The PDK used here is IHP SG13G2 with a modified .lib file: the timing, capacitance and power values were changed, while the .lef, .gds and wire RC files are unchanged. All results below are for the modified .lib, and differ from what the original PDK gives.

==> config.mk <==
export PLATFORM = ihp-sg13g2
export DESIGN_NAME = alu_arbiter
export DESIGN_NICKNAME = d
export VERILOG_FILES = /design/src/rtl/alu_arbiter.sv
export SDC_FILE = /design/constraint.sdc
export NUM_CORES = 1
export LEC_CHECK = 0
export ABC_AREA = 0
export BUFFER_PORTS_ARGS = -buffer_cell sg13g2_buf_2
export CAP_MARGIN = 40
export CORE_ASPECT_RATIO = 1.25
export CORE_UTILIZATION = 40
export CTS_CLUSTER_DIAMETER = 150
export CTS_CLUSTER_SIZE = 4
export DETAILED_ROUTE_END_ITERATION = 8
export LIB_FILES = /design/modified/sg13g2_stdcell_typ_1p20V_25C.lib
export PLACE_DENSITY = 0.69
export SLEW_MARGIN = 20
export SYNTH_ARGS = -nofsm -noshare
export SYNTH_HDL_FRONTEND = slang
export SYNTH_SLANG_ARGS = --single-unit
==> constraint.sdc <==
create_clock -name clk -period 0.8 [get_ports clk]
set_clock_uncertainty 0.2 [all_clocks]
set_input_delay 0.12 -clock clk [delete_from_list [all_inputs] [get_ports clk]]
set_output_delay 0.12 -clock clk [all_outputs]
set_load 0.05 [all_outputs]
==> src/rtl/alu_arbiter.sv <==
// Round-robin arbiter that shares one combinational 4-bit ALU between two requesters.
// Each operation takes three cycles: grant/launch (EXEC), capture/done (DONE), back to IDLE.
module alu_arbiter (
    input  logic       clk,
    input  logic       reset_n,
    input  logic       req0,
    input  logic [2:0] cmd0,
    input  logic [3:0] a0,
    input  logic [3:0] b0,
    input  logic       req1,
    input  logic [2:0] cmd1,
    input  logic [3:0] a1,
    input  logic [3:0] b1,
    output logic       gnt0,
    output logic       gnt1,
    output logic       done0,
    output logic       done1,
    output logic [3:0] res0,
    output logic [3:0] res1,
    output logic [3:0] alu_a,
    output logic [3:0] alu_b,
    output logic [2:0] alu_cmd,
    input  logic [3:0] alu_y,
    output logic       busy,
    output logic [7:0] op_count
);

    typedef enum logic [1:0] {IDLE, EXEC, DONE} state_t;

    state_t     r_state;
    logic       r_last_grant;
    logic       r_sel;
    logic       r_gnt0, r_gnt1, r_done0, r_done1, r_busy;
    logic [3:0] r_res0, r_res1, r_alu_a, r_alu_b;
    logic [2:0] r_alu_cmd;
    logic [7:0] r_op_count;

    logic w_any;
    logic w_win;

    // Under contention the requester not served last wins; otherwise the lone requester.
    assign w_any = req0 | req1;
    assign w_win = (req0 & req1) ? ~r_last_grant : req1;

    always_ff @(posedge clk or negedge reset_n) begin
        if (!reset_n) begin
            r_state      <= IDLE;
            r_last_grant <= 1'b1;
            r_sel        <= 1'b0;
            r_gnt0       <= 1'b0;
            r_gnt1       <= 1'b0;
            r_done0      <= 1'b0;
            r_done1      <= 1'b0;
            r_busy       <= 1'b0;
            r_res0       <= 4'd0;
            r_res1       <= 4'd0;
            r_alu_a      <= 4'd0;
            r_alu_b      <= 4'd0;
            r_alu_cmd    <= 3'd0;
            r_op_count   <= 8'd0;
        end else begin
            case (r_state)
                IDLE: begin
                    if (w_any) begin
                        r_sel        <= w_win;
                        r_last_grant <= w_win;
                        r_alu_a      <= w_win ? a1   : a0;
                        r_alu_b      <= w_win ? b1   : b0;
                        r_alu_cmd    <= w_win ? cmd1 : cmd0;
                        r_gnt0       <= ~w_win;
                        r_gnt1       <= w_win;
                        r_busy       <= 1'b1;
                        r_state      <= EXEC;
                    end
                end
                EXEC: begin
                    // ALU inputs have been stable for a full cycle here.
                    if (r_sel) r_res1 <= alu_y;
                    else       r_res0 <= alu_y;
                    r_gnt0     <= 1'b0;
                    r_gnt1     <= 1'b0;
                    r_done0    <= ~r_sel;
                    r_done1    <= r_sel;
                    r_op_count <= r_op_count + 8'd1;
                    r_state    <= DONE;
                end
                DONE: begin
                    r_done0 <= 1'b0;
                    r_done1 <= 1'b0;
                    r_busy  <= 1'b0;
                    r_state <= IDLE;
                end
                default: r_state <= IDLE;
            endcase
        end
    end

    assign gnt0     = r_gnt0;
    assign gnt1     = r_gnt1;
    assign done0    = r_done0;
    assign done1    = r_done1;
    assign busy     = r_busy;
    assign res0     = r_res0;
    assign res1     = r_res1;
    assign alu_a    = r_alu_a;
    assign alu_b    = r_alu_b;
    assign alu_cmd  = r_alu_cmd;
    assign op_count = r_op_count;

endmodule

==> ihp-sg13g2_excerpts/config.mk <==
# Excerpt of ihp-sg13g2/config.mk
# The design's config.mk overrides what is set with ?=.
export DONT_USE_CELLS += \
sg13g2_lgcp_1 \
sg13g2_sighold \
sg13g2_slgcp_1 \
sg13g2_dfrbp_2
export IO_PLACER_V ?= Metal2
export IO_PLACER_H ?= Metal3
export CORE_MARGIN ?= 17.5
export PLACE_DENSITY ?= 0.65
export MIN_ROUTING_LAYER    ?= Metal2
export MAX_ROUTING_LAYER    ?= Metal5
==> ihp-sg13g2_excerpts/tech.lef <==
# Excerpt of ihp-sg13g2/lef/sg13g2_tech.lef
LAYER Metal2
  TYPE ROUTING ;
  DIRECTION VERTICAL ;
  PITCH 0.48 ;
  WIDTH 0.20 ;
END Metal2
LAYER Metal3
  TYPE ROUTING ;
  DIRECTION HORIZONTAL ;
  PITCH 0.42 ;
  WIDTH 0.20 ;
END Metal3
LAYER Metal4
  TYPE ROUTING ;
  DIRECTION VERTICAL ;
  PITCH 0.48 ;
  WIDTH 0.20 ;
END Metal4
LAYER Metal5
  TYPE ROUTING ;
  DIRECTION HORIZONTAL ;
  PITCH 0.42 ;
  WIDTH 0.20 ;
END Metal5
# Excerpt of ihp-sg13g2/lef/sg13g2_stdcell.lef
SITE CoreSite
  CLASS CORE ;
  SIZE 0.48 BY 3.78 ;
END CoreSite
==> ihp-sg13g2_excerpts/setRC.tcl <==
# Excerpt of ihp-sg13g2/setRC.tcl
# Resistance in kohm and capacitance in pF, per um of wire. Final timing uses extracted values instead.
set_layer_rc -layer Metal2 -resistance 2.53519E-03 -capacitance 1.69121E-04
set_layer_rc -layer Metal3 -resistance 1.54329E-03 -capacitance 1.82832E-04
set_layer_rc -layer Metal4 -resistance 6.31424E-04 -capacitance 1.66454E-04
set_layer_rc -layer Metal5 -resistance 6.84051E-04 -capacitance 8.57431E-05
set_wire_rc -signal -resistance 2.07259E-03 -capacitance 1.73072E-04
set_wire_rc -clock -resistance 2.48603E-03 -capacitance 1.44812E-04
==> ihp-sg13g2_excerpts/modified/cells.lib <==
/* Modified .lib (not the original IHP SG13G2 values) */
/* An excerpt, not the whole library; the values are the modified ones that the flow read. Cells:
   for some kinds of gate, the type with the most instances after synthesis (run 1). Some cells of
   the worst setup path after layout (run 1) are included. Delay tables are given for some arcs of
   that path, cut to the rows and columns near its slews and loads. The other tables are samples,
   cut to their first index points. Other cells, attributes and tables are omitted. */
/* /design/modified/sg13g2_stdcell_typ_1p20V_25C.lib (modified) */
library (sg13g2_stdcell_typ_1p20V_25C) {
  delay_model : table_lookup;
  capacitive_load_unit (1,pf);
  leakage_power_unit : "1pW";
  time_unit : "1ns";
  voltage_unit : "1V";
  nom_voltage : 1.2;
  power_lut_template (POWER_7x7ds1) {
    variable_1 : input_transition_time;
    variable_2 : total_output_net_capacitance;
  }
  lu_table_template (TIMING_DELAY_7x7ds1) {
    variable_1 : input_net_transition;
    variable_2 : total_output_net_capacitance;
  }
  power_lut_template (passive_POWER_7x1ds1) {
    variable_1 : input_transition_time;
  }
  cell (sg13g2_a22oi_1) {
    area : 10.8486;
    cell_leakage_power : 66.6552;
    pin (Y) {
      direction : "output";
      function : "!((A1*A2)+(B1*B2))";
      timing () {
        related_pin : "A1";
        timing_sense : negative_unate;
        timing_type : combinational;
        cell_rise (TIMING_DELAY_7x7ds1) {
          index_1 ("0.0186, 0.0966, 0.174");
          index_2 ("0.001, 0.0234, 0.039");
          values ( \
            "0.0405565, 0.139162, 0.206806", \
            "0.061521, 0.164142, 0.232065", \
            "0.0739879, 0.184934, 0.253465" \
          );
        }
      }
    }
    pin (A1) {
      direction : "input";
      capacitance : 0.00273118;
    }
    pin (A2) {
      direction : "input";
      capacitance : 0.00272421;
    }
    pin (B1) {
      direction : "input";
      capacitance : 0.00267333;
    }
    pin (B2) {
      direction : "input";
      capacitance : 0.00265354;
    }
  }
  cell (sg13g2_and3_1) {
    area : 12.7008;
    cell_leakage_power : 93.8637;
    pin (X) {
      direction : "output";
      function : "(A*B*C)";
      timing () {
        related_pin : "A";
        timing_sense : positive_unate;
        timing_type : combinational;
        cell_rise (TIMING_DELAY_7x7ds1) {
          index_1 ("0.0186, 0.0966, 0.174");
          index_2 ("0.001, 0.0234");
          values ( \
            "0.0638293, 0.117511", \
            "0.086407, 0.140451", \
            "0.102843, 0.157976" \
          );
        }
      }
    }
    pin (A) {
      direction : "input";
      capacitance : 0.00228215;
    }
    pin (B) {
      direction : "input";
      capacitance : 0.00226297;
    }
    pin (C) {
      direction : "input";
      capacitance : 0.00227023;
    }
  }
  cell (sg13g2_buf_1) {
    area : 7.2576;
    cell_leakage_power : 78.3251;
    pin (X) {
      direction : "output";
      function : "A";
      timing () {
        related_pin : "A";
        timing_sense : positive_unate;
        timing_type : combinational;
        cell_rise (TIMING_DELAY_7x7ds1) {
          index_1 ("0.0186, 0.0966");
          index_2 ("0.0234, 0.039");
          values ( \
            "0.0588106, 0.0810344", \
            "0.0761063, 0.0983663" \
          );
        }
      }
    }
    pin (A) {
      direction : "input";
      capacitance : 0.00224076;
    }
  }
  cell (sg13g2_buf_2) {
    area : 9.072;
    pin (X) {
      direction : "output";
      function : "A";
      timing () {
        related_pin : "A";
        timing_sense : positive_unate;
        timing_type : combinational;
        cell_fall (TIMING_DELAY_7x7ds1) {
          index_1 ("0.0186, 0.0966, 0.174");
          index_2 ("0.001, 0.0468");
          values ( \
            "0.0311343, 0.0625097", \
            "0.0496376, 0.081676", \
            "0.0618028, 0.0948126" \
          );
        }
      }
    }
    pin (A) {
      direction : "input";
      capacitance : 0.00259307;
    }
  }
  cell (sg13g2_dfrbpq_1) {
    area : 48.9888;
    cell_leakage_power : 377.782;
    pin (Q) {
      direction : "output";
      function : "IQ";
      timing () {
        related_pin : "CLK";
        timing_sense : non_unate;
        timing_type : rising_edge;
        cell_rise (TIMING_DELAY_7x7ds1) {
          index_1 ("0.0186, 0.0966, 0.174");
          index_2 ("0.001, 0.0234");
          values ( \
            "0.0875347, 0.124071", \
            "0.108574, 0.145433", \
            "0.122949, 0.15974" \
          );
        }
      }
    }
    pin (CLK) {
      direction : "input";
      capacitance : 0.00243732;
      internal_power () {
        rise_power (passive_POWER_7x1ds1) {
          index_1 ("0.0186, 0.0966, 0.174");
          values ( \
            "0.0107154, 0.0103407, 0.0103663" \
          );
        }
      }
    }
    pin (D) {
      direction : "input";
      capacitance : 0.00124927;
    }
    pin (RESET_B) {
      direction : "input";
      capacitance : 0.00447626;
    }
    ff (IQ,IQN) {
      clear : "RESET_B'";
      clocked_on : "CLK";
      next_state : "D";
    }
  }
  cell (sg13g2_dlygate4sd3_1) {
    area : 16.3296;
    pin (X) {
      direction : "output";
      function : "A";
      timing () {
        related_pin : "A";
        timing_sense : positive_unate;
        timing_type : combinational;
        cell_fall (TIMING_DELAY_7x7ds1) {
          index_1 ("0.0186, 0.0966, 0.174");
          index_2 ("0.001, 0.0234");
          values ( \
            "0.183054, 0.222897", \
            "0.205058, 0.244888", \
            "0.223491, 0.263353" \
          );
        }
      }
    }
    pin (A) {
      direction : "input";
      capacitance : 0.00148673;
    }
  }
  cell (sg13g2_inv_1) {
    area : 5.4432;
    cell_leakage_power : 32.7617;
    pin (Y) {
      direction : "output";
      function : "!(A)";
      timing () {
        related_pin : "A";
        timing_sense : negative_unate;
        timing_type : combinational;
        cell_rise (TIMING_DELAY_7x7ds1) {
          index_1 ("0.0186, 0.0966");
          index_2 ("0.001, 0.0234");
          values ( \
            "0.010488, 0.0432974", \
            "0.020315, 0.0649633" \
          );
        }
      }
    }
    pin (A) {
      direction : "input";
      capacitance : 0.00223661;
    }
  }
  cell (sg13g2_mux2_1) {
    area : 18.144;
    cell_leakage_power : 130.56;
    pin (X) {
      direction : "output";
      function : "(!S*A0)+(S*A1)";
      timing () {
        related_pin : "A0";
        timing_sense : positive_unate;
        timing_type : combinational;
        cell_rise (TIMING_DELAY_7x7ds1) {
          index_1 ("0.0186, 0.0966, 0.174");
          index_2 ("0.001, 0.0234, 0.039");
          values ( \
            "0.0396589, 0.0751092, 0.0973921", \
            "0.0574862, 0.0931036, 0.115435", \
            "0.0696176, 0.105683, 0.128086" \
          );
        }
      }
      internal_power () {
        related_pin : "S";
        rise_power (POWER_7x7ds1) {
          index_1 ("0.0186, 0.0966");
          index_2 ("0.001, 0.0234, 0.039");
          values ( \
            "0.00862293, 0.0089845, 0.00901063", \
            "0.00853616, 0.00887939, 0.00893487" \
          );
        }
      }
    }
    pin (A0) {
      direction : "input";
      capacitance : 0.00264152;
    }
    pin (A1) {
      direction : "input";
      capacitance : 0.00274038;
    }
    pin (S) {
      direction : "input";
      capacitance : 0.00479779;
    }
  }
  cell (sg13g2_nand2b_1) {
    area : 9.072;
    pin (Y) {
      direction : "output";
      function : "!(!A_N*B)";
      timing () {
        related_pin : "B";
        timing_sense : negative_unate;
        timing_type : combinational;
        cell_rise (TIMING_DELAY_7x7ds1) {
          index_1 ("0.0186, 0.0966");
          index_2 ("0.001, 0.0234, 0.039");
          values ( \
            "0.0196175, 0.0678654, 0.100433", \
            "0.0392544, 0.100371, 0.133748" \
          );
        }
      }
    }
    pin (A_N) {
      direction : "input";
      capacitance : 0.00213007;
    }
    pin (B) {
      direction : "input";
      capacitance : 0.0028741;
    }
  }
  cell (sg13g2_nand3_1) {
    area : 9.072;
    pin (Y) {
      direction : "output";
      function : "!(A*B*C)";
      timing () {
        related_pin : "C";
        timing_sense : negative_unate;
        timing_type : combinational;
        cell_rise (TIMING_DELAY_7x7ds1) {
          index_1 ("0.0186, 0.0966");
          index_2 ("0.001, 0.0234, 0.039");
          values ( \
            "0.02354, 0.0719206, 0.104581", \
            "0.0463152, 0.104694, 0.138034" \
          );
        }
      }
    }
    pin (A) {
      direction : "input";
      capacitance : 0.00273578;
    }
    pin (B) {
      direction : "input";
      capacitance : 0.00285902;
    }
    pin (C) {
      direction : "input";
      capacitance : 0.00283021;
    }
  }
  cell (sg13g2_nand4_1) {
    area : 10.8864;
    cell_leakage_power : 44.8702;
    pin (Y) {
      direction : "output";
      function : "!(A*B*C*D)";
      timing () {
        related_pin : "C";
        timing_sense : negative_unate;
        timing_type : combinational;
        cell_fall (TIMING_DELAY_7x7ds1) {
          index_1 ("0.0186, 0.0966");
          index_2 ("0.001, 0.0234");
          values ( \
            "0.0593923, 0.192835", \
            "0.07863, 0.215327" \
          );
        }
      }
      internal_power () {
        related_pin : "D";
        rise_power (POWER_7x7ds1) {
          index_1 ("0.0186, 0.0966");
          index_2 ("0.001, 0.0234, 0.039");
          values ( \
            "0.00342827, 0.0033732, 0.00336928", \
            "0.00313127, 0.003251, 0.00317609" \
          );
        }
      }
    }
    pin (A) {
      direction : "input";
      capacitance : 0.00272748;
    }
    pin (B) {
      direction : "input";
      capacitance : 0.00285982;
    }
    pin (C) {
      direction : "input";
      capacitance : 0.00287762;
    }
    pin (D) {
      direction : "input";
      capacitance : 0.00284937;
    }
  }
  cell (sg13g2_nor2_1) {
    area : 7.2576;
    cell_leakage_power : 43.1202;
    pin (Y) {
      direction : "output";
      function : "!(A+B)";
      timing () {
        related_pin : "A";
        timing_sense : negative_unate;
        timing_type : combinational;
        cell_rise (TIMING_DELAY_7x7ds1) {
          index_1 ("0.0186, 0.0966, 0.174");
          index_2 ("0.001, 0.0234, 0.039");
          values ( \
            "0.0272661, 0.112396, 0.170752", \
            "0.0426469, 0.132626, 0.191179", \
            "0.0510042, 0.150277, 0.209577" \
          );
        }
      }
    }
    pin (A) {
      direction : "input";
      capacitance : 0.00261498;
    }
    pin (B) {
      direction : "input";
      capacitance : 0.00251039;
    }
  }
  cell (sg13g2_o21ai_1) {
    area : 9.072;
    cell_leakage_power : 73.4512;
    pin (Y) {
      direction : "output";
      function : "!((A1+A2)*B1)";
      timing () {
        related_pin : "A1";
        timing_sense : negative_unate;
        timing_type : combinational;
        cell_rise (TIMING_DELAY_7x7ds1) {
          index_1 ("0.0186, 0.0966, 0.174");
          index_2 ("0.001, 0.0234");
          values ( \
            "0.051468, 0.172193", \
            "0.0734182, 0.197145", \
            "0.0876907, 0.218499" \
          );
        }
      }
    }
    pin (A1) {
      direction : "input";
      capacitance : 0.00286582;
    }
    pin (A2) {
      direction : "input";
      capacitance : 0.00283951;
    }
    pin (B1) {
      direction : "input";
      capacitance : 0.00272819;
    }
  }
  cell (sg13g2_or2_2) {
    area : 10.8864;
    cell_leakage_power : 122.727;
    pin (X) {
      direction : "output";
      function : "(A+B)";
      timing () {
        related_pin : "A";
        timing_sense : positive_unate;
        timing_type : combinational;
        cell_rise (TIMING_DELAY_7x7ds1) {
          index_1 ("0.0186, 0.0966, 0.174");
          index_2 ("0.001, 0.0468, 0.078");
          values ( \
            "0.0552592, 0.114695, 0.150928", \
            "0.0897413, 0.149815, 0.186034", \
            "0.113297, 0.175149, 0.211308" \
          );
        }
      }
    }
    pin (A) {
      direction : "input";
      capacitance : 0.00255433;
    }
    pin (B) {
      direction : "input";
      capacitance : 0.00237498;
    }
  }
  cell (sg13g2_xnor2_1) {
    area : 14.5152;
    cell_leakage_power : 109.07;
    pin (Y) {
      direction : "output";
      function : "!(A^B)";
      timing () {
        related_pin : "A";
        timing_sense : non_unate;
        timing_type : combinational;
        cell_rise (TIMING_DELAY_7x7ds1) {
          index_1 ("0.0186, 0.0966");
          index_2 ("0.001, 0.0234, 0.039");
          values ( \
            "0.0364454, 0.124898, 0.185152", \
            "0.0548983, 0.146451, 0.206949" \
          );
        }
      }
    }
    pin (A) {
      direction : "input";
      capacitance : 0.00500339;
    }
    pin (B) {
      direction : "input";
      capacitance : 0.0045286;
    }
  }
}
Results with the modified .lib:
# == Yosys cells after proc, flatten, opt, wreduce, memory -nomap -nowiden ==
# Index checks and enable logic that the tools add are counted.
# op_classes
n_shift,0
addsub,1
mux,14
n_reduce_logical,9
n_lt_le_gt_ge,0
eq_ne,3
div,0
multipliers,0
bitwise,5
# ops
cell,n
$pmux W1 S2,5
$reduce_and A2 Y1,5
$add A8 B1 Y8 const B,1
$mux W4,2
$reduce_bool A2 Y1,3
$mux W1,4
$pmux W2 S2,1
$mux W3,1
$not A1 Y1,3
$eq A2 B1 Y1 const B,1
$eq A2 B2 Y1 const B,1
$logic_not A2 Y1,1
$mux W2,1
$ne A2 B2 Y1 const B,1
$and A1 B1 Y1,1
$or A1 B1 Y1,1
# word_totals
n_memories,0
ff_bits,36
latchBits,0
rom_bits,0
wordCells,46
ram_bits,0

# == Logic depth before layout (Yosys ltp) ==
# Gate-level depths: netlist (run 1).
# logic_depth
word_depth,5
ltp_mapped,6

# == Worst setup path before layout (run 1) ==
# OpenSTA, ideal clock, no wires.
# synth_timing
path_type,register to register
startpoint,"register r_op_count[0], in the netlist op_count[0]"
endpoint,"register r_op_count[7], in the netlist op_count[7]"
period_less_slack_ns,0.730
arrival_ns,0.463
slack_ns,0.070
required_ns,0.533
path_stages_with_launch,4
path_cell_list,dfrbpq_1 > nand3_1 > nor4_1 > xor2_1
# synth_via
elab_chain_cells,1
# synth_rtl
item,line,text
from (decl),36,logic [7:0] r_op_count;
from (signal assigned),84,r_op_count <= r_op_count + 8'd1;
$add A8 B1 Y8,84,
# Every way passes these cells.
# A chain may end at the register's enable or synchronous reset.

# == Final worst setup path (run 1) ==
# layout_timing
startpoint,input req0
endpoint,"register r_alu_b[3], in the netlist alu_b[3]"
# layout_via
elab_chain_cells,3
elab_cells_between_ends,5
classes_between,2 x mux; 2 x bitwise; 1 x reduce/logical
# layout_rtl
item,line,text
from (decl),6,"input logic req0,"
$and A1 B1 Y1,43,assign w_win = (req0 & req1) ? ~r_last_grant : req1;
$mux W1,43,
$mux W4,68,r_alu_b <= w_win ? b1 : b0;
to (signal assigned),68,
to (decl),34,"logic [3:0] r_res0, r_res1, r_alu_a, r_alu_b;"
# Parallel ways exist; a longest one is shown, timed or not.

# == Use of the excerpt's cells after synthesis (run 1) ==
# synth_cell_usage
lib_cell,n,total_area_um2
dfrbpq_1,36,1763.6
nand4_1,23,250.4
o21ai_1,14,127.0
nand3_1,13,117.9
mux2_1,8,145.2
nor2_1,7,50.8
inv_1,7,38.1
buf_1,6,43.5
xnor2_1,4,58.1
buf_2,3,27.2
nand2b_1,3,27.2
a22oi_1,2,21.7
and3_1,1,12.7
or2_2,1,10.9
types not in the excerpt (11),23,257.6
all cells,151,2952.0

# == Worst setup path after layout (run 1), arc by arc ==
# With extracted wires. A load is pins plus wire; the timer also models wire resistance, so a delay can differ from the table's value at that load.
# layout_launch
path_type,input to register
port_arrival_ns,0.1200
# layout_path_arcs
lib_cell,pins,edges,wire_delay_in_ns,in_slew_ns,fanout,output_load_pF,cell_delay_ns
dlygate4sd3_1,A -> X,fall -> fall,0.0000,0.0000,1,0.0034,0.1821
buf_2,A -> X,fall -> fall,0.0000,0.0194,5,0.0207,0.0446
nand2b_1,B -> Y,fall -> rise,0.0003,0.0222,3,0.0119,0.0442
buf_1,A -> X,rise -> rise,0.0001,0.0453,6,0.0246,0.0662
nand4_1,C -> Y,rise -> fall,0.0004,0.0542,1,0.0070,0.1042
nand3_1,C -> Y,fall -> rise,0.0001,0.0849,1,0.0025,0.0466
# layout_capture
arrival_ns,0.6088
required_ns,0.6361
slack_ns,0.0273

Results with the modified .lib:
==> flow_summary.ini, run 1 <==
[critical_path]
worstSetupStartpoint = req0
timing.critical_path.to_type = flop
worst-endpoint-required_ps = 640
r2r_slack_ps = 40
critical_path_class = in2reg
r2r-end = op_count[6]$_DFFE_PN0P_
worst_r2r_path_depth = 4
startpoint_type = primary input
timing.critical_path.fanout_max = 6
end_point_of_the_critical_path = alu_b[3]$_DFFE_PN0P_
regToRegStartpoint = op_count[5]$_DFFE_PN0P_
critPathArrivalTime_ps = 610

[cells_and_area]
insertedDiodeCount = 0
multi_input_comb_area_um2 = 1070
num-nets-final = 331
final_area_um2 = 4820
post-route-util_pct = 66.9
sequential_cell_area_um2 = 1760
fillers = 344
layout-drive-gt1-share_pct = 28.4
flow.area_growth_from_synthesis_pct = 63.4

[global_route]
grt_pass1_wl_um = 12000
grt_start_max_net_pins = 9
number_of_global_route_vias_before_repair = 1803
grt_usage_pct = 7.43
metal3_usage_pct = 11.1
grt-busiest-layer = Metal2
grt.metal4_usage_pct = 0
grt_overflow_total = 0
metal2_demand_to_capacity_share_in_global_routing_pct = 19.6
antenna_found_initial = 0

[place]
placement.cell_area_um2 = 3630
finalWeightedCongestion = 0.495
dp_slack_ps = 83.4
io_buffer_count = 61
dp_hpwl_um = 5070

[timing]
worst_pin_slew_ps = 109
slew_limit_headroom_pct = 95.6
min_period_over_period_pct = 96.6
number_of_max_fanout_violations_in_the_final_report = 0
timing_hold_violations_final = 0
maxSlewViolCount = 0
layout_setup_ws_ps = 27.3
grt_setup_unrepaired = false
fin_setup_tns_ps = 0
period_needed_ps = 773
max_freq_ghz = 1.29
finalSetupViolCount = 0

[power]
power.static_leakage_uw = 0.139
internal-power_uw = 6200
combinationalPowerShare_pct = 48.3
p_seq_share_pct = 41.5
worst_ir_drop_vdd_mv = 14.7
cellPowerDensity_nw_per_um2 = 1900
pwr-share-clk_pct = 10.2
swShare_pct = 32.2
power.net_switching_uw = 2950

[outcome]
status = complete, no violations

[logic_synthesis]
ys_seq_area_share_pct = 59.7
avgSynthCellArea_um2 = 19.5
synth_area_leader_cell = dfrbpq_1
summed_instance_area_of_the_synthesized_netlist_um2 = 2950
yosysMostFrequentCell = dfrbpq_1
postSynthCellCount = 151
synthFlopType = dfrbpq_1
synth.top_cells.by_area = dfrbpq_1, nand4_1, mux2_1
synth_commonest_cells = dfrbpq_1, nand4_1, o21ai_1
syn-num-nets = 181
yosys_warnings = 1
synth.top_cell.area_share_pct = 59.7
synth.distinct_cells = 25
ys_seq_elements = 36

[clock_tree]
clockRootBuffer = buf_4
cts_buffers = 9
h-tree-depth = 3
clkSlewWorstSetupHoldPaths_ps = 20
cts.path.max_buffers = 2
clock_tree_from_tritoncts = done
cts.sinks = 36
worstSkewPairLatency_ps = 100

[drt]
drc = 0
drtPass1Iterations = 4
routed_wire_length_per_instance_um = 25.0
detail_route.vias_per_cell = 5.57
postRouteWirelength_um = 7590
drtAntennaViolNets = 0
vias = 1689
initialDrtViolationCount = 80

[flow_run]
drv.max_cap_violation_count = 0

[floorplan]
coreArea_um2 = 7210
die_w_um = 112
initial_utilization_pct = 40.9
placement_rows = 25
taps = 0
die_area_um2 = 14700
ios = 62
die-height_um = 131

[worst_hold_path]
timing.hold.worst_path_depth = 2
timing.hold.worst.class = reg2reg
==> routing by layer <==
metal   vias up  wire length (um)  share of wire (%)
Metal1      871                 -                  -
Metal2      783              4090                 54
Metal3       35              3380                 45
Metal4        0               118                1.6
Metal5        -                 0                  0
==> power groups by stage <==
stage / sequential [uW] / clock, uW / combinational [uW]
after global placement: 3840 / 0 / 3310
after floorplan: 4900 / 0 / 1210
after CTS: 3770 / 962 / 4390
after detailed placement: 3840 / 0 / 3350
final: 3800 / 938 / 4420
after global routing: 3870 / 1050 / 4690
==> layout by cell type, fill, tap and decap left out, types with 7 or more instances in the layout <==
master / instances
buf_2: 70
dlygate4sd3_1: 62
dfrbpq_1: 36
nand4_1: 23
buf_1: 19
o21ai_1: 14
nand3_1: 13
buf_4: 10
mux2_1: 8
inv_1: 7
nor2_1: 7
nand2_1: 7
==> final cells by class <==
| type | instances | share of cell area [%] |
|---|---|---|
| multi-input combinational | 98 | 22.1 |
| sequential | 36 | 36.6 |
| timing repair buffer | 149 | 37.1 |
| clock buffer | 13 | 3.46 |
| inverter | 7 | 0.790 |
==> per-stage QoR <==
stage          hold WS [ps]  cells  power (uW)
2_1_floorplan         -49.7    151        6110
6_report               3.98    303        9150
5_1_grt                13.4    303        9610
3_3_place_gp          -52.3    228        7140
3_5_place_dp          -49.8    228        7190
4_1_cts               0.726    303        9120
==> state kept, by name, indices dropped and copies added, names as in the netlist <==
signal,cells
done1,1
alu_b,4
res1,4
gnt0,1
alu_a,4
gnt1,1
r_last_grant,1
r_sel,1
op_count,8
busy,1
res0,4
alu_cmd,3
done0,1
r_state,2
==> timing repair <==
item	in CTS	in global routing
resized for setup	0	2
hold endpoints to repair	48	0
setup buffers	0	0
setup endpoints to repair	0	3
hold buffers	62	0
==> worst min-delay path by stage <==
stage                                   from                        to  slack (ps)
finish                  alu_b[0]$_DFFE_PN0P_      alu_b[0]$_DFFE_PN0P_           4
global route         op_count[5]$_DFFE_PN0P_   op_count[7]$_DFFE_PN0P_          10
CTS                  op_count[5]$_DFFE_PN0P_   op_count[7]$_DFFE_PN0P_         0.7
detailed placement   op_count[7]$_DFFE_PN0P_   op_count[7]$_DFFE_PN0P_         -50
global placement     op_count[7]$_DFFE_PN0P_   op_count[7]$_DFFE_PN0P_         -50
floorplan           r_last_grant$_DFFE_PN1P_  r_last_grant$_DFFE_PN1P_         -50
==> cells by family (layout without fill, tap and decap cells) <==
logic type      count (synthesis)  after routing  synth area share, %
simple gates                   62             62                 20.2
flops                          36             36                 59.7
compound gates                 19             19                 6.08
buf+inv                        17            169                 4.49
mux                             9              9                 5.59
xor+xnor                        8              8                 3.93
==> critical path: stages <==
cell and delay [ps]:
dlygate4sd3_1 180, buf_2 40, nand2b_1 40, buf_1 70
nand4_1 100, nand3_1 50
(Power assumes the default switching activity.)
==> run 2, diff against run 1 <==
Settings changed: SETUP_SLACK_MARGIN from default to 0.3.
Results with the modified .lib:
==> flow_summary.ini, run 2 (same netlist as run 1, synthesis figures left out) <==
[timing]
fin_hold_ws_ps = -83.1
maxSlewViolCount = 0
finalSetupViolCount = 0
slew_limit_headroom_pct = 95.9
worst_pin_slew_ps = 104
number_of_max_fanout_violations_in_the_final_report = 0
min_period_over_period_pct = 84.9
period_needed_ps = 679
timing_hold_violations_final = 31
grt_setup_unrepaired = true
max_freq_ghz = 1.47
fin_setup_tns_ps = 0

[floorplan]
die_area_um2 = 14700
coreArea_um2 = 7210
initial_utilization_pct = 40.9
taps = 0
placement_rows = 25
ios = 62
die_w_um = 112
die-height_um = 131

[critical_path]
startpoint_type = flop
timing.critical_path.to_type = flop
critical_path.cell_chain = nand2b_2, buf_8, buf_1, nor4_2, xor2_1
worst-endpoint-required_ps = 640
critPathTopFamily = simple AND/OR/NAND/NOR gates
critPathArrivalTime_ps = 520
max_stage_delay_ps = 110
library_cell_contributing_the_largest_single_delay_on_the_critical_path = dfrbpq_2
critPathBufInv = 2
timing.critical_path.fanout_max = 5
critical_path_class = reg2reg

[place]
dp_hpwl_um = 5090
io_buffer_count = 61
placement.cell_area_um2 = 3640
finalWeightedCongestion = 0.487

[drt]
drtPass1Iterations = 4
drc = 0
detail_route.vias_per_cell = 5.65
routed_wire_length_per_instance_um = 26.8
drtAntennaViolNets = 0
initialDrtViolationCount = 101
metal4_layer_wire_length_in_the_routed_design_um = 209
route.metal3.wl_um = 3320
postRouteWirelength_um = 7850
vias = 1655
detail_route.wirelength.metal2_um = 4310

[cells_and_area]
largest_register_ff_count = 8
fillers = 317
layout.cells.most_common_list = buf_1, buf_2, buf_8
multi_input_comb_area_um2 = 1140
sequential_cell_area_um2 = 1820
flow.area_growth_from_synthesis_pct = 71.2
layout.cells.most_common = buf_1
num-nets-final = 318
final_area_um2 = 5050
layout-drive-gt1-share_pct = 52.6
insertedDiodeCount = 0

[power]
cellPowerDensity_nw_per_um2 = 2170
totalPowerFinal_uw = 11000
worst_ir_drop_vdd_mv = 18.5
power.static_leakage_uw = 0.137

[flow_run]
drv.max_cap_violation_count = 0

[clock_tree]
cts.sinks = 36
worstSkewPairLatency_ps = 100
cts_buffers = 9
clockRootBuffer = buf_4
clkSlewWorstSetupHoldPaths_ps = 20
h-tree-depth = 3
clock_tree_from_tritoncts = done
cts.path.max_buffers = 2

[outcome]
status = finished with violations
violations_in_the_final_reports = negative hold slack

[global_route]
grt_overflow_total = 0
grt_usage_pct = 7.09
number_of_global_route_vias_before_repair = 1652
antenna_found_initial = 0
grt_pass1_wl_um = 11200
grt_start_max_net_pins = 9

[worst_hold_path]
timing.hold.worst.class = in2reg
[run 2: changes by cell type in the layout (fill, tap and decap cells not counted), moves of 4 or more]
cell | before | now
buf_1 | 19 | 53
buf_2 | 70 | 43
buf_8 | 1 | 43
dfrbpq_1 | 36 | 4
dfrbpq_2 | 0 | 32
dlygate4sd3_1 | 62 | 0
nand2_1 | 7 | 3
nand2_2 | 1 | 5
nor2_1 | 7 | 2
nor2_2 | 0 | 5
[run 2: area by class of cell]
cell class | instances | share of cell area (%)
Timing Repair Buffer | 136 | 36.6
Clock buffer | 16 | 3.73
Multi-Input combinational cell | 98 | 22.6
Sequential cell | 36 | 36.0
Inverter | 7 | 1.04
[run 2: what timing repair did]
| item | CTS | global route |
|---|---|---|
| pin swaps | 18 | 20 |
| hold endpoints to repair | 40 | 32 |
| endpoints found under the setup margin | 68 | 68 |
| setup buffers | 35 | 21 |
| resized for setup | 102 | 28 |
[run 2: metal layers]
metal | part of all wire, % | GRT usage, %
Metal5 | 0.17 | 0
Metal4 | 2.7 | 0
Metal3 | 42 | 10.8
Metal2 | 55 | 18.4
[run 2: worst paths after layout]
kind,from,end,slack [ps],cells after the start
min,alu_y[0],res0[0]$_DFFE_PN0P_,-80,2
min reg2reg,op_count[7]$_DFFE_PN0P_,op_count[7]$_DFFE_PN0P_,-40,1
max,r_state[1]$_DFFE_PN0P_,op_count[6]$_DFFE_PN0P_,120,5
max reg2reg,r_state[1]$_DFFE_PN0P_,op_count[6]$_DFFE_PN0P_,120,5
min in group asynchronous,reset_n,res1[2]$_DFFE_PN0P_,-70,1
max in group asynchronous,reset_n,alu_a[2]$_DFFE_PN0P_,320,3
[run 2: worst reg2reg max path: stages, from the launching register on]
cell and delay [ps]:
dfrbpq_2 110, nand2b_2 80, buf_8 40, buf_1 30, nor4_2 70, xor2_1 80
[run 2: where the power goes]
| part | total [uW] | switching [uW] | internal (uW) |
|---|---|---|---|
| sequential | 4080 | 460 | 3620 |
| combinational | 5880 | 2540 | 3340 |
| clock | 1010 | 419 | 591 |
[run 2: per-stage QoR]
step                worst slack, ps  instances  hold slack (ps)  util (%)
floorplan                       131        151            -49.7         -
global placement               98.6        221            -53.0      50.4
detailed placement             94.6        221            -48.8      50.4
CTS                             135        272            -90.3      65.2
global route                   89.9        293            -94.8      70.1
finish                          121        293            -83.1      70.1
==> run 3, diff against run 2 <==
Settings changed: PLACE_DENSITY 0.69 to 0.66.
Results with the modified .lib:
==> flow_summary.ini, run 3 (same netlist as run 1, synthesis figures left out) <==
[critical_path]
worstSetupStartpoint = op_count[0]$_DFFE_PN0P_
critPathArrivalTime_ps = 540
regToRegStartpoint = op_count[0]$_DFFE_PN0P_
end_point_of_the_critical_path = op_count[4]$_DFFE_PN0P_
worst_r2r_path_depth = 4
timing.critical_path.fanout_max = 4
startpoint_type = flop
r2r-end = op_count[4]$_DFFE_PN0P_
worst-endpoint-required_ps = 630
critical_path_class = reg2reg
critical_path.cell_chain = buf_1, nand2_1, nor3_2, xor2_1
timing.critical_path.to_type = flop
library_cell_contributing_the_largest_single_delay_on_the_critical_path = dfrbpq_2
r2r_slack_ps = 90
max_stage_delay_ps = 110

[drt]
routed_wire_length_per_instance_um = 25.3
drtPass1Iterations = 4
detail_route.vias_per_cell = 5.43
initialDrtViolationCount = 100
metal4_layer_wire_length_in_the_routed_design_um = 91
postRouteWirelength_um = 7360
route.metal3.wl_um = 3020
vias = 1581
drc = 0
drtAntennaViolNets = 0
detail_route.wirelength.metal2_um = 4250

[clock_tree]
worstSkewPairLatency_ps = 100
cts.sinks = 36
clockRootBuffer = buf_4
clkSlewWorstSetupHoldPaths_ps = 20
clock_tree_from_tritoncts = done
cts.path.max_buffers = 2
cts_buffers = 9
h-tree-depth = 3

[cells_and_area]
num-nets-final = 316
insertedDiodeCount = 0
layout-drive-gt1-share_pct = 51.2
layout.cells.most_common_list = buf_1, buf_2, buf_8
flow.area_growth_from_synthesis_pct = 67.8
layout.cells.most_common = buf_1
largest_register_ff_count = 8

[power]
worst_ir_drop_vdd_mv = 18.3
cellPowerDensity_nw_per_um2 = 2150
totalPowerFinal_uw = 10600
power.static_leakage_uw = 0.139

[floorplan]
coreArea_um2 = 7210
taps = 0
ios = 62
die_area_um2 = 14700
die_w_um = 112
placement_rows = 25
initial_utilization_pct = 40.9
die-height_um = 131

[global_route]
grt_pass1_wl_um = 10800
grt_start_max_net_pins = 9
grt_overflow_total = 0
antenna_found_initial = 0
grt_usage_pct = 6.72
number_of_global_route_vias_before_repair = 1632

[timing]
timing_hold_violations_final = 28
period_needed_ps = 708
fin_hold_ws_ps = -83.7
max_freq_ghz = 1.41
worst_pin_slew_ps = 106
number_of_max_fanout_violations_in_the_final_report = 0
slew_limit_headroom_pct = 95.8
grt_setup_unrepaired = true
maxSlewViolCount = 0
fin_setup_tns_ps = 0
min_period_over_period_pct = 88.5
finalSetupViolCount = 0

[outcome]
status = finished with violations
violations_in_the_final_reports = negative hold slack

[flow_run]
drv.max_cap_violation_count = 0

[place]
dp_hpwl_um = 4780
io_buffer_count = 61
finalWeightedCongestion = 0.498

[worst_hold_path]
timing.hold.worst.class = in2reg
## run 3: where the power goes
part	internal [uW]	switching, uW
Clock	590	396
Sequential	3620	439
Combinational	3140	2450
Total	7350	3290
## run 3: worst min-delay path by stage
| stage | start | end | slack (ps) | depth (start not counted) |
|---|---|---|---|---|
| floorplan | r_last_grant$_DFFE_PN1P_ | r_last_grant$_DFFE_PN1P_ | -50 | 2 |
| global placement | op_count[7]$_DFFE_PN0P_ | op_count[7]$_DFFE_PN0P_ | -50 | 1 |
| detailed placement | op_count[7]$_DFFE_PN0P_ | op_count[7]$_DFFE_PN0P_ | -50 | 1 |
| CTS | alu_y[1] | res0[1]$_DFFE_PN0P_ | -90 | 2 |
| global route | alu_y[1] | res1[1]$_DFFE_PN0P_ | -90 | 2 |
| finish | alu_y[1] | res0[1]$_DFFE_PN0P_ | -80 | 2 |
## run 3: layout make-up
class | count | area (um2)
Inverter | 7 | 39.9
Timing Repair Buffer | 134 | 1780
Multi-Input combinational cell | 98 | 1120
Fill cell | 330 | 2260
Sequential cell | 36 | 1820
Clock buffer | 16 | 189
## run 3: layer usage
metal	up-vias	track usage, %	part of all wire (%)
Metal1	849	-	-
Metal2	714	17.5	58
Metal3	18	10.2	41
Metal4	0	0	1.2
Metal5	-	0	0
## run 3: through the flow
step	hold WS [ps]	setup slack [ps]	utilization, %	area, um2	std cells
after global routing	-91.1	78.8	68.7	4950	291
after CTS	-88.4	143	64.8	4670	275
after detailed placement	-50.3	86.8	50.2	3620	222
after global placement	-52.0	106	50.2	3620	222
final	-83.7	92.3	68.7	4950	291
after floorplan	-49.7	131	-	3080	151
## run 3: worst max-delay path, delay by kind of cell (launching register included)
family	cells	cell delay [ps]
and+or+nand+nor	2	190
buffers and inverters	1	40
xor gates and xnor gates	1	90
DFF	1	110
## run 3: timing repair
action	4_1_cts	5_1_grt
gates resized for setup	101	23
endpoints found under the hold margin	33	26
pin swaps	8	20
endpoints found under the setup margin	68	72
setup buffers	37	16
cloned	0	0
